**config.mk**
```make
export PLATFORM = ihp-sg13g2
export DESIGN_NAME = sum_entry_controller_flat
export DESIGN_NICKNAME = d
export VERILOG_FILES = /design/src/rtl/sum_entry_if.sv /design/src/rtl/sum_entry_controller.sv /design/src/flat_wrapper.sv
export SDC_FILE = /design/constraint.sdc
export NUM_CORES = 1
export LEC_CHECK = 0
export ABC_AREA = 1
export BUFFER_PORTS_ARGS = -buffer_cell sg13g2_buf_2
export CORE_UTILIZATION = 62
export DETAILED_ROUTE_END_ITERATION = 8
export HOLD_SLACK_MARGIN = 0.08
export PLACE_DENSITY = 0.92
export SYNTH_ARGS = -nofsm -noshare
export SYNTH_HDL_FRONTEND = slang
export SYNTH_SLANG_ARGS = --single-unit
export TNS_END_PERCENT = 100
```
**constraint.sdc**
```tcl
create_clock -name clk -period 3 [get_ports clk]
set_input_delay 0.3 -clock clk [delete_from_list [all_inputs] [get_ports clk]]
set_output_delay 0.3 -clock clk [all_outputs]
set_load 0.05 [all_outputs]
```
**src/rtl/sum_entry_if.sv**
```systemverilog
// sum_entry_if: keypad, adder and display signals of sum_entry_controller.
// The master modport is the controller's view; slave is the surrounding logic.
interface sum_entry_if #(
    parameter int NUM_W = 12,
    parameter int SUM_W = 14,
    parameter int DC_W  = 2
);
    logic             key_valid;
    logic [3:0]       key_code;
    logic [SUM_W-1:0] sum_in;
    logic             sum_valid;
    logic [NUM_W-1:0] number1;
    logic [NUM_W-1:0] number2;
    logic             start_suma;
    logic [SUM_W-1:0] result;
    logic             result_valid;
    logic             operand_sel;
    logic [DC_W-1:0]  digit_count;
    logic             busy;
    logic             err;
    modport master (
        input  key_valid, key_code, sum_in, sum_valid,
        output number1, number2, start_suma, result, result_valid,
               operand_sel, digit_count, busy, err
    );
    modport slave (
        output key_valid, key_code, sum_in, sum_valid,
        input  number1, number2, start_suma, result, result_valid,
               operand_sel, digit_count, busy, err
    );
endinterface

```
**src/rtl/sum_entry_controller.sv**
```systemverilog
// sum_entry_controller: keypad digit entry into two operands, adder handshake, sum hold.
// Defining SUM_WATCHDOG_EN adds a WAIT timeout that pulses err and clears.
module sum_entry_controller #(
    parameter int NUM_DIGITS = 3,
    parameter int NUM_W      = 12,
    parameter int SUM_W      = 14,
    parameter int WAIT_LIMIT = 16
) (
    input  logic         clk,
    input  logic         reset,
    sum_entry_if.master  io
);
    localparam int DC_W = $clog2(NUM_DIGITS + 1);

    typedef enum logic [2:0] {ENTER_A, ENTER_B, START, WAIT, SHOW} state_t;

    state_t           state_q, state_d;
    logic [NUM_W-1:0] n1_q, n1_d, n2_q, n2_d;
    logic [DC_W-1:0]  cnt_q, cnt_d;
    logic [SUM_W-1:0] res_q, res_d;
    logic             rv_q, rv_d;
    logic             is_dig, is_plus, is_eq, is_clr, can_dig, timeout;
    logic [NUM_W-1:0] dig;

    assign is_dig  = io.key_valid && io.key_code <= 4'd9;
    assign is_plus = io.key_valid && io.key_code == 4'hA;
    assign is_eq   = io.key_valid && io.key_code == 4'hB;
    assign is_clr  = io.key_valid && io.key_code == 4'hC;
    assign can_dig = is_dig && cnt_q < DC_W'(NUM_DIGITS);
    assign dig     = NUM_W'(io.key_code);

`ifdef SUM_WATCHDOG_EN
    localparam int WD_W = $clog2(WAIT_LIMIT + 1);
    logic [WD_W-1:0] wd_q;
    logic            err_q;
    assign timeout = state_q == WAIT && !io.sum_valid && wd_q == WD_W'(WAIT_LIMIT - 1);
    always_ff @(posedge clk or posedge reset) begin
        if (reset) begin
            wd_q  <= '0;
            err_q <= 1'b0;
        end else begin
            wd_q  <= (state_q == WAIT) ? wd_q + 1'b1 : '0;
            err_q <= timeout;
        end
    end
    assign io.err = err_q;
`else
    assign timeout = 1'b0;
    assign io.err  = 1'b0;
`endif

    always_comb begin
        state_d = state_q;
        n1_d    = n1_q;
        n2_d    = n2_q;
        cnt_d   = cnt_q;
        res_d   = res_q;
        rv_d    = rv_q;
        case (state_q)
            ENTER_A: begin
                if (can_dig) begin
                    n1_d  = n1_q * NUM_W'(10) + dig;
                    cnt_d = cnt_q + 1'b1;
                end else if (is_plus) begin
                    state_d = ENTER_B;
                    cnt_d   = '0;
                    n2_d    = '0;
                end
            end
            ENTER_B: begin
                if (can_dig) begin
                    n2_d  = n2_q * NUM_W'(10) + dig;
                    cnt_d = cnt_q + 1'b1;
                end else if (is_eq) begin
                    state_d = START;
                end
            end
            START: state_d = WAIT;
            WAIT: begin
                if (io.sum_valid) begin
                    res_d   = io.sum_in;
                    rv_d    = 1'b1;
                    state_d = SHOW;
                end
            end
            SHOW: begin
                if (is_dig) begin
                    n1_d    = dig;
                    n2_d    = '0;
                    cnt_d   = DC_W'(1);
                    rv_d    = 1'b0;
                    state_d = ENTER_A;
                end else if (is_plus) begin
                    // Chaining keeps only the low operand-width bits of the sum
                    n1_d    = res_q[NUM_W-1:0];
                    n2_d    = '0;
                    cnt_d   = '0;
                    rv_d    = 1'b0;
                    state_d = ENTER_B;
                end
            end
            default: state_d = ENTER_A;
        endcase
        if (is_clr || timeout) begin
            n1_d    = '0;
            n2_d    = '0;
            cnt_d   = '0;
            rv_d    = 1'b0;
            state_d = ENTER_A;
        end
    end

    always_ff @(posedge clk or posedge reset) begin
        if (reset) begin
            state_q <= ENTER_A;
            n1_q    <= '0;
            n2_q    <= '0;
            cnt_q   <= '0;
            res_q   <= '0;
            rv_q    <= 1'b0;
        end else begin
            state_q <= state_d;
            n1_q    <= n1_d;
            n2_q    <= n2_d;
            cnt_q   <= cnt_d;
            res_q   <= res_d;
            rv_q    <= rv_d;
        end
    end

    assign io.number1      = n1_q;
    assign io.number2      = n2_q;
    assign io.result       = res_q;
    assign io.result_valid = rv_q;
    assign io.digit_count  = cnt_q;
    assign io.operand_sel  = state_q == ENTER_B;
    assign io.start_suma   = state_q == START;
    assign io.busy         = state_q == START || state_q == WAIT;
endmodule

```
**src/flat_wrapper.sv**
```systemverilog
// flat-port wrapper written by rule: the top's interface ports become plain ports
module sum_entry_controller_flat 
#(
    parameter int NUM_DIGITS = 3,
    parameter int NUM_W      = 12,
    parameter int SUM_W      = 14,
    parameter int WAIT_LIMIT = 16
)
  (clk, reset, io_key_valid, io_key_code, io_sum_in, io_sum_valid, io_number1, io_number2, io_start_suma, io_result, io_result_valid, io_operand_sel, io_digit_count, io_busy, io_err);
  sum_entry_if #(.NUM_W(NUM_W), .SUM_W(SUM_W), .DC_W(($clog2(NUM_DIGITS + 1)))) io_i ();
  input  logic clk;
  input  logic reset;
  input wire logic [$bits(io_i.key_valid)-1:0] io_key_valid;
  input wire logic [$bits(io_i.key_code)-1:0] io_key_code;
  input wire logic [$bits(io_i.sum_in)-1:0] io_sum_in;
  input wire logic [$bits(io_i.sum_valid)-1:0] io_sum_valid;
  output wire logic [$bits(io_i.number1)-1:0] io_number1;
  output wire logic [$bits(io_i.number2)-1:0] io_number2;
  output wire logic [$bits(io_i.start_suma)-1:0] io_start_suma;
  output wire logic [$bits(io_i.result)-1:0] io_result;
  output wire logic [$bits(io_i.result_valid)-1:0] io_result_valid;
  output wire logic [$bits(io_i.operand_sel)-1:0] io_operand_sel;
  output wire logic [$bits(io_i.digit_count)-1:0] io_digit_count;
  output wire logic [$bits(io_i.busy)-1:0] io_busy;
  output wire logic [$bits(io_i.err)-1:0] io_err;
  assign io_i.key_valid = io_key_valid;
  assign io_i.key_code = io_key_code;
  assign io_i.sum_in = io_sum_in;
  assign io_i.sum_valid = io_sum_valid;
  assign io_number1 = io_i.number1;
  assign io_number2 = io_i.number2;
  assign io_start_suma = io_i.start_suma;
  assign io_result = io_i.result;
  assign io_result_valid = io_i.result_valid;
  assign io_operand_sel = io_i.operand_sel;
  assign io_digit_count = io_i.digit_count;
  assign io_busy = io_i.busy;
  assign io_err = io_i.err;
  sum_entry_controller #(.NUM_DIGITS(NUM_DIGITS), .NUM_W(NUM_W), .SUM_W(SUM_W), .WAIT_LIMIT(WAIT_LIMIT)) u_core (.clk(clk), .reset(reset), .io(io_i));
endmodule
```
==> results of run 1 <==
==> report_power, final <==
group	internal (W)	switching, W
sequential	0.00118	0.000197
combinational	0.000863	0.00154
clock	0.000114	0.000131
==> state kept, by name, summed over array words and instances (netlist names) <==
| register | count |
|---|---|
| u_core.io.digit_count | 2 |
| u_core.io.result | 14 |
| u_core.state_q | 3 |
| u_core.io.number2 | 12 |
| u_core.io.result_valid | 1 |
| u_core.io.number1 | 12 |
==> stage by stage <==
stage / area (µm²) / hold WS, ns / worst slack (ns)
floorplan: 5850 / 0.390 / 1.32
global placement: 6380 / 0.276 / 1.20
detailed placement: 6380 / 0.292 / 1.16
CTS: 6540 / 0.240 / 1.21
global route: 6540 / 0.230 / 0.994
finish: 6540 / 0.246 / 1.19
==> critical path: stages, from the launching register on <==
cell and delay, ns:
dfrbpq_1 0.23, inv_1 0.09, nor3_2 0.23, inv_4 0.09, nor2_2 0.13, inv_1 0.11
nor2_1 0.13, nor2_1 0.06, nand2_1 0.06, buf_1 0.17, buf_1 0.19, nor2b_1 0.08
a22oi_1 0.12
==> routing by layer <==
metal	track usage, %	vias up	wire length (µm)	share of wire, %
Metal1	-	1600	-	-
Metal2	24.9	1377	5930	50
Metal3	14.2	155	5100	43
Metal4	0.972	7	817	6.9
Metal5	0	-	60	0.50
==> cells by family after synthesis <==
kind of cell / after synthesis / synth area share (%)
mux: 8 / 2.48
buf+inv: 74 / 9.06
flops: 44 / 36.9
other cells: 1 / 0.124
compound gates: 68 / 11.3
simple gates: 199 / 28.3
xor+xnor: 48 / 11.9
==> worst max-delay path by stage <==
stage | startpoint | endpoint | slack (ns) | cells past startpoint
after floorplan | u_core.io.number1[4]$_DFFE_PP0P_ | u_core.io.number1[11]$_DFFE_PP0P_ | 1.32 | 15
after global placement | io_key_code[3] | u_core.io.number1[9]$_DFFE_PP0P_ | 1.20 | 13
after detailed placement | io_key_code[3] | u_core.io.number1[9]$_DFFE_PP0P_ | 1.16 | 13
after CTS | u_core.state_q[2]$_DFFE_PP0P_ | u_core.io.number1[10]$_DFFE_PP0P_ | 1.21 | 12
after global routing | u_core.io.number1[5]$_DFFE_PP0P_ | u_core.io.number1[11]$_DFFE_PP0P_ | 0.99 | 15
final | u_core.state_q[2]$_DFFE_PP0P_ | u_core.io.number1[10]$_DFFE_PP0P_ | 1.19 | 12
==> synthesized netlist by cell type, drive strengths merged <==
master | n | share of area (%)
xnor2 | 29 | 7.2
nand2 | 97 | 13
nand3 | 23 | 3.6
mux2 | 8 | 2.5
nand2b | 20 | 3.2
o21ai | 32 | 5.0
a21oi | 25 | 4.2
nand4 | 2 | 0.37
dfrbpq | 44 | 37
tielo | 1 | 0.12
nor2 | 41 | 5.8
buf | 6 | 2.2
a21o | 3 | 0.68
nor2b | 6 | 0.99
a22oi | 8 | 1.5
or2 | 1 | 0.16
inv | 68 | 6.9
nor3 | 6 | 1.1
nand3b | 3 | 0.65
xor2 | 19 | 4.7
==> cell type report <==
| cell class | instances | area [µm²] | area share [%] |
|---|---|---|---|
| multi-input cells | 323 | 3160 | 48.3 |
| flip-flops and latches | 44 | 2160 | 33.0 |
| repair buffers | 75 | 662 | 10.1 |
| inverters | 68 | 403 | 6.16 |
| clock buffers | 9 | 131 | 2.00 |
| clock inverters | 4 | 21.8 | 0.333 |
| tie cells | 1 | 7.26 | 0.111 |
==> metrics, run 1 <==
run status=completed; largest net degree at the start of global routing=9; Final period util=60.2%; DIE AREA=17500 µm²; Post-CTS Hold Buffers=0; later-pin clock latency in the skew report=0.23 ns; # diodes=0; CP Data Required Time=3.09 ns; yosys warns=1; clock buffer depth=2; synthesized area per cell=roughly 13 µm²; Max rail drop VDD=5.80 mV; type of the worst setup path=flip-flop to flip-flop; Distinct cells, synth=32; f_max=554 MHz; overall power=0.00403 W; Num CTS Buffers=9; Mapped Nets=464; antenna violations before repair=0; TritonCTS clock tree=done; crit start category=flip-flop; Yosys reg bits=44; Net count, final=544; actual slew at the worst max-slew pin=approximately 0.32 ns; Register-to-Register Setup Slack=1.19 ns; skew final=a little over 0.009 ns; WHS Endpoint=u_core.io.result[8]$_DFFE_PP0P_; FP Rows=25; Util after Layout=71.7%; Final Hold Fails=0; relative slew slack=87.4%; HPWL after DPL=9700 µm; # DRC=0; IO Count=67; reg2reg end=u_core.io.number1[10]$_DFFE_PP0P_; setup TNS=0 ns; Slew Viols, Final=0; RSZ-0062 raised after global routing=no; Die Width=132 µm; drt via density=roughly 6.0; Hold/Removal Path Class=primary input to flip-flop; Max Fanout on Critical Path=8; # clock sinks=44; cells after synthesis=442; CTS root buf=buf_4; max-fanout violation count=0; total number of vias=3139; routability-driven placement congestion ratio=0.564; clk slew on worst S/H paths=around 0.05 ns; Placeable Area=9120 µm²; Final min period=1.81 ns; Routed Antenna Nets=0; power density over the cells=616 nW/µm²; reg2reg path depth=12; Initial DRT Pass Iterations=5; Crit Reg-Reg Startpoint=u_core.state_q[2]$_DFFE_PP0P_; die height=132 µm; worst hold path depth=3; cell count after placement=approximately 510; Post-CTS Setup Bufs=0; CTS resizes=0; Filler cells=428; Area Overhead vs Synth=11.8%; LEAKAGE=roughly 200 nW; GRT overflow=0; Max-Cap Viols=0; critical path arrival=1.90 ns; WL final=about 12000 µm; number of global-route vias before repair=3056; Hold Path Origin=io_sum_in[8]; sequential fraction of the synthesis area=36.9%; starting DRC count in detailed routing=249; WL/cell=about 23 µm; Starting Density=around 64%; most common cell after layout, fill and taps aside=nand2_1; Tap Cells=0; first-pass GRT wire length=19100 µm; Final Non-Filler Cells=524; layout cell share with drive strength beyond 1=21.0%; GRT Util Overall=9.63%; mapped cell area=5850 µm²; critical path capture point type=flip-flop; port bufs=65; H-Tree Depth=3; commonest cells after routing, fill and taps aside=nand2_1, buf_2, inv_1, dfrbpq_1, o21ai_1; # setup viols final=0
(Power assumes the default switching activity.)
==> run 2: changes to the inputs <==
--- a/config.mk
+++ b/config.mk
@@ -7,10 +7,10 @@
 export LEC_CHECK = 0
 export ABC_AREA = 1
 export BUFFER_PORTS_ARGS = -buffer_cell sg13g2_buf_2
-export CORE_UTILIZATION = 62
+export CORE_UTILIZATION = 57
 export DETAILED_ROUTE_END_ITERATION = 8
 export HOLD_SLACK_MARGIN = 0.08
-export PLACE_DENSITY = 0.92
+export PLACE_DENSITY = 0.86
 export SYNTH_ARGS = -nofsm -noshare
 export SYNTH_HDL_FRONTEND = slang
 export SYNTH_SLANG_ARGS = --single-unit
==> constraint.sdc (replaced) <==
create_clock -name clk -period 1.9 [get_ports clk]
set_input_delay 0.19 -clock clk [delete_from_list [all_inputs] [get_ports clk]]
set_output_delay 0.19 -clock clk [all_outputs]
set_load 0.05 [all_outputs]
==> run 2 against run 1 <==
Effect of this change: critical endpoint is now u_core.io.number1[11]$_DFFE_PP0P_; setup slack worse by 1.0 ns; final cell count is 0.95% higher; maximum frequency is 5.7% higher; core utilization is 5.3 points lower; clock skew is 0.0041 ns lower; sequential cell count stayed put; via count is 5.0% lower; wire length is 3.3% lower.
==> metrics, run 2 (synthesis gave the netlist of run 1 again) <==
RSZ-0062 raised after global routing=no (unchanged); number of global-route vias before repair=3004 (was 3056); relative slew slack=87.8% (was 87.4%); H-Tree Depth=3 (unchanged); Slew Viols, Final=0 (unchanged); Tap Cells=0 (unchanged); IO Count=67 (unchanged); f_max=585 MHz (was 554 MHz); Final Non-Filler Cells=529 (was 524); cell count after placement=513 (was 511); GRT Util Overall=8.84% (was 9.63%); later-pin clock latency in the skew report=0.22 ns (was 0.23 ns); setup TNS=0 ns (unchanged); run status=completed (unchanged); routability-driven placement congestion ratio=0.543 (was 0.564); Final Hold Fails=0 (unchanged); critical path capture point type=flip-flop (unchanged); # setup viols final=0 (unchanged); Final min period=1.71 ns (was 1.81 ns); die height=136 µm (was 132 µm); commonest cells after routing, fill and taps aside=nand2_1, buf_2, inv_1, dfrbpq_1, o21ai_1 (unchanged); critical path arrival=1.82 ns (was 1.90 ns); Max-Cap Viols=0 (unchanged); overall power=0.00629 W (was 0.00403 W); worst-case hold slack=0.137 ns (was 0.246 ns); first-pass GRT wire length=18500 µm (was 19100 µm); Initial DRT Pass Iterations=4 (was 5); Area Overhead vs Synth=12.4% (was 11.8%); Max rail drop VDD=9.23 mV (was 5.80 mV); Final period util=90.0% (was 60.2%); CTS resizes=0 (unchanged); WL final=11500 µm (was 11900 µm); power density over the cells=957 nW/µm² (was 616 nW/µm²); # DRC=0 (unchanged); Starting Density=59.0% (was 64.2%); starting DRC count in detailed routing=221 (was 249); max-fanout violation count=0 (unchanged); WL/cell=21.8 µm (was 22.7 µm); LEAKAGE=240 nW (was 204 nW); HPWL after DPL=9460 µm (was 9700 µm); CP Data Required Time=2.01 ns (was 3.09 ns); Routed Antenna Nets=0 (unchanged); crit-path cells=xnor2_1 > xnor2_1 > a21oi_2 > nor2_2 > nand3_1 > nand3b_1 > nor2_2 > nand2_2 > nand2_1 > nand3_1 > nand2_2 > nand2_2 > nand2_2 (was inv_1 > nor3_2 > inv_4 > nor2_2 > inv_1 > nor2_1 > nor2_1 > nand2_1 > buf_1 > buf_1 > nor2b_1 > a22oi_1); Filler cells=546 (was 428); CP max-delay cell=dfrbpq_1 (unchanged); crit-path max cell delay=0.27 ns (was 0.23 ns); Max Fanout on Critical Path=6 (was 8); # diodes=0 (unchanged); Placeable Area=9910 µm² (was 9120 µm²); largest net degree at the start of global routing=9 (unchanged); drt via density=5.64 (was 5.99); CTS root buf=buf_4 (unchanged); Hold/Removal Path Class=primary input to flip-flop (unchanged); port bufs=65 (unchanged); DIE AREA=18600 µm² (was 17500 µm²); layout cell share with drive strength beyond 1=21.0% (about the same); # clock sinks=44 (unchanged); clock buffer depth=2 (unchanged); most common cell after layout, fill and taps aside=nand2_1 (unchanged); FP Rows=26 (was 25); total number of vias=2982 (was 3139); crit-path most repeated cell=nand2_2; crit start category=flip-flop (unchanged); antenna violations before repair=0 (unchanged); actual slew at the worst max-slew pin=0.307 ns (was 0.317 ns); max reg flops=14 (unchanged); GRT overflow=0 (unchanged); Net count, final=549 (was 544); Util after Layout=66.4% (was 71.7%); skew final=0.00494 ns (was 0.00907 ns); type of the worst setup path=flip-flop to flip-flop (unchanged); Die Width=136 µm (was 132 µm); clk slew on worst S/H paths=0.05 ns (about the same); Num CTS Buffers=9 (unchanged); TritonCTS clock tree=done (unchanged)
## run 2: changes by cell type in the layout (fill, tap and decap cells not counted), sizes merged
cell  before  now
buf       84   89
## run 2: cell type report
class / count / area (µm²) / area share, %
multi-input combinational: 323 / 3160 / 48.0
sequential: 44 / 2160 / 32.8
timing repair buffer: 80 / 700 / 10.7
inverter: 68 / 403 / 6.13
clock buffer: 9 / 131 / 1.99
clock inverter: 4 / 21.8 / 0.331
tie: 1 / 7.26 / 0.110
## run 2: stage by stage
| step | worst slack (ns) | area [µm²] |
|---|---|---|
| floorplan | 0.221 | 5850 |
| global placement | 0.222 | 6400 |
| detailed placement | 0.196 | 6400 |
| CTS | 0.154 | 6550 |
| global route | 0.00286 | 6580 |
| finish | 0.191 | 6580 |
## run 2: power by group
part	switching (W)	total, W	internal, W
registers	0.000305	0.00217	0.00187
logic	0.00236	0.00373	0.00138
clock network	0.000207	0.000387	0.000180
total	0.00287	0.00629	0.00342
## run 2: critical path: cells and delay by family, from the launching register on
family / cells / cell delay [ns]
compound gates: 1 / 0.11
simple gates: 10 / 0.89
flops: 1 / 0.27
xor+xnor: 2 / 0.33
## run 2: layer usage
metal | wire length [µm] | GRT usage, % | share of wire (%)
Metal3 | 5000 | 13.3 | 43
Metal2 | 5970 | 22.6 | 52
Metal5 | 0 | 0 | 0
Metal4 | 548 | 0.509 | 4.8
## run 2: what timing repair did
item | in CTS | in global routing
setup buffers | 0 | 3
hold buffers | 0 | 0
setup endpoints to repair | 0 | 2
## run 2: path summary, 6_finish.rpt
path	startpoint	to	slack, ns	cells past startpoint
max	u_core.io.number1[2]$_DFFE_PP0P_	u_core.io.number1[11]$_DFFE_PP0P_	0.19	13
min	io_sum_in[4]	u_core.io.result[4]$_DFFE_PP0P_	0.14	3
max reg2reg	u_core.io.number1[2]$_DFFE_PP0P_	u_core.io.number1[11]$_DFFE_PP0P_	0.19	13
min reg2reg	u_core.io.number2[11]$_DFFE_PP0P_	u_core.io.number2[11]$_DFFE_PP0P_	0.31	2
max in group asynchronous	reset	u_core.io.result[9]$_DFFE_PP0P_	1.13	4
min in group asynchronous	reset	u_core.io.number2[8]$_DFFE_PP0P_	0.28	2
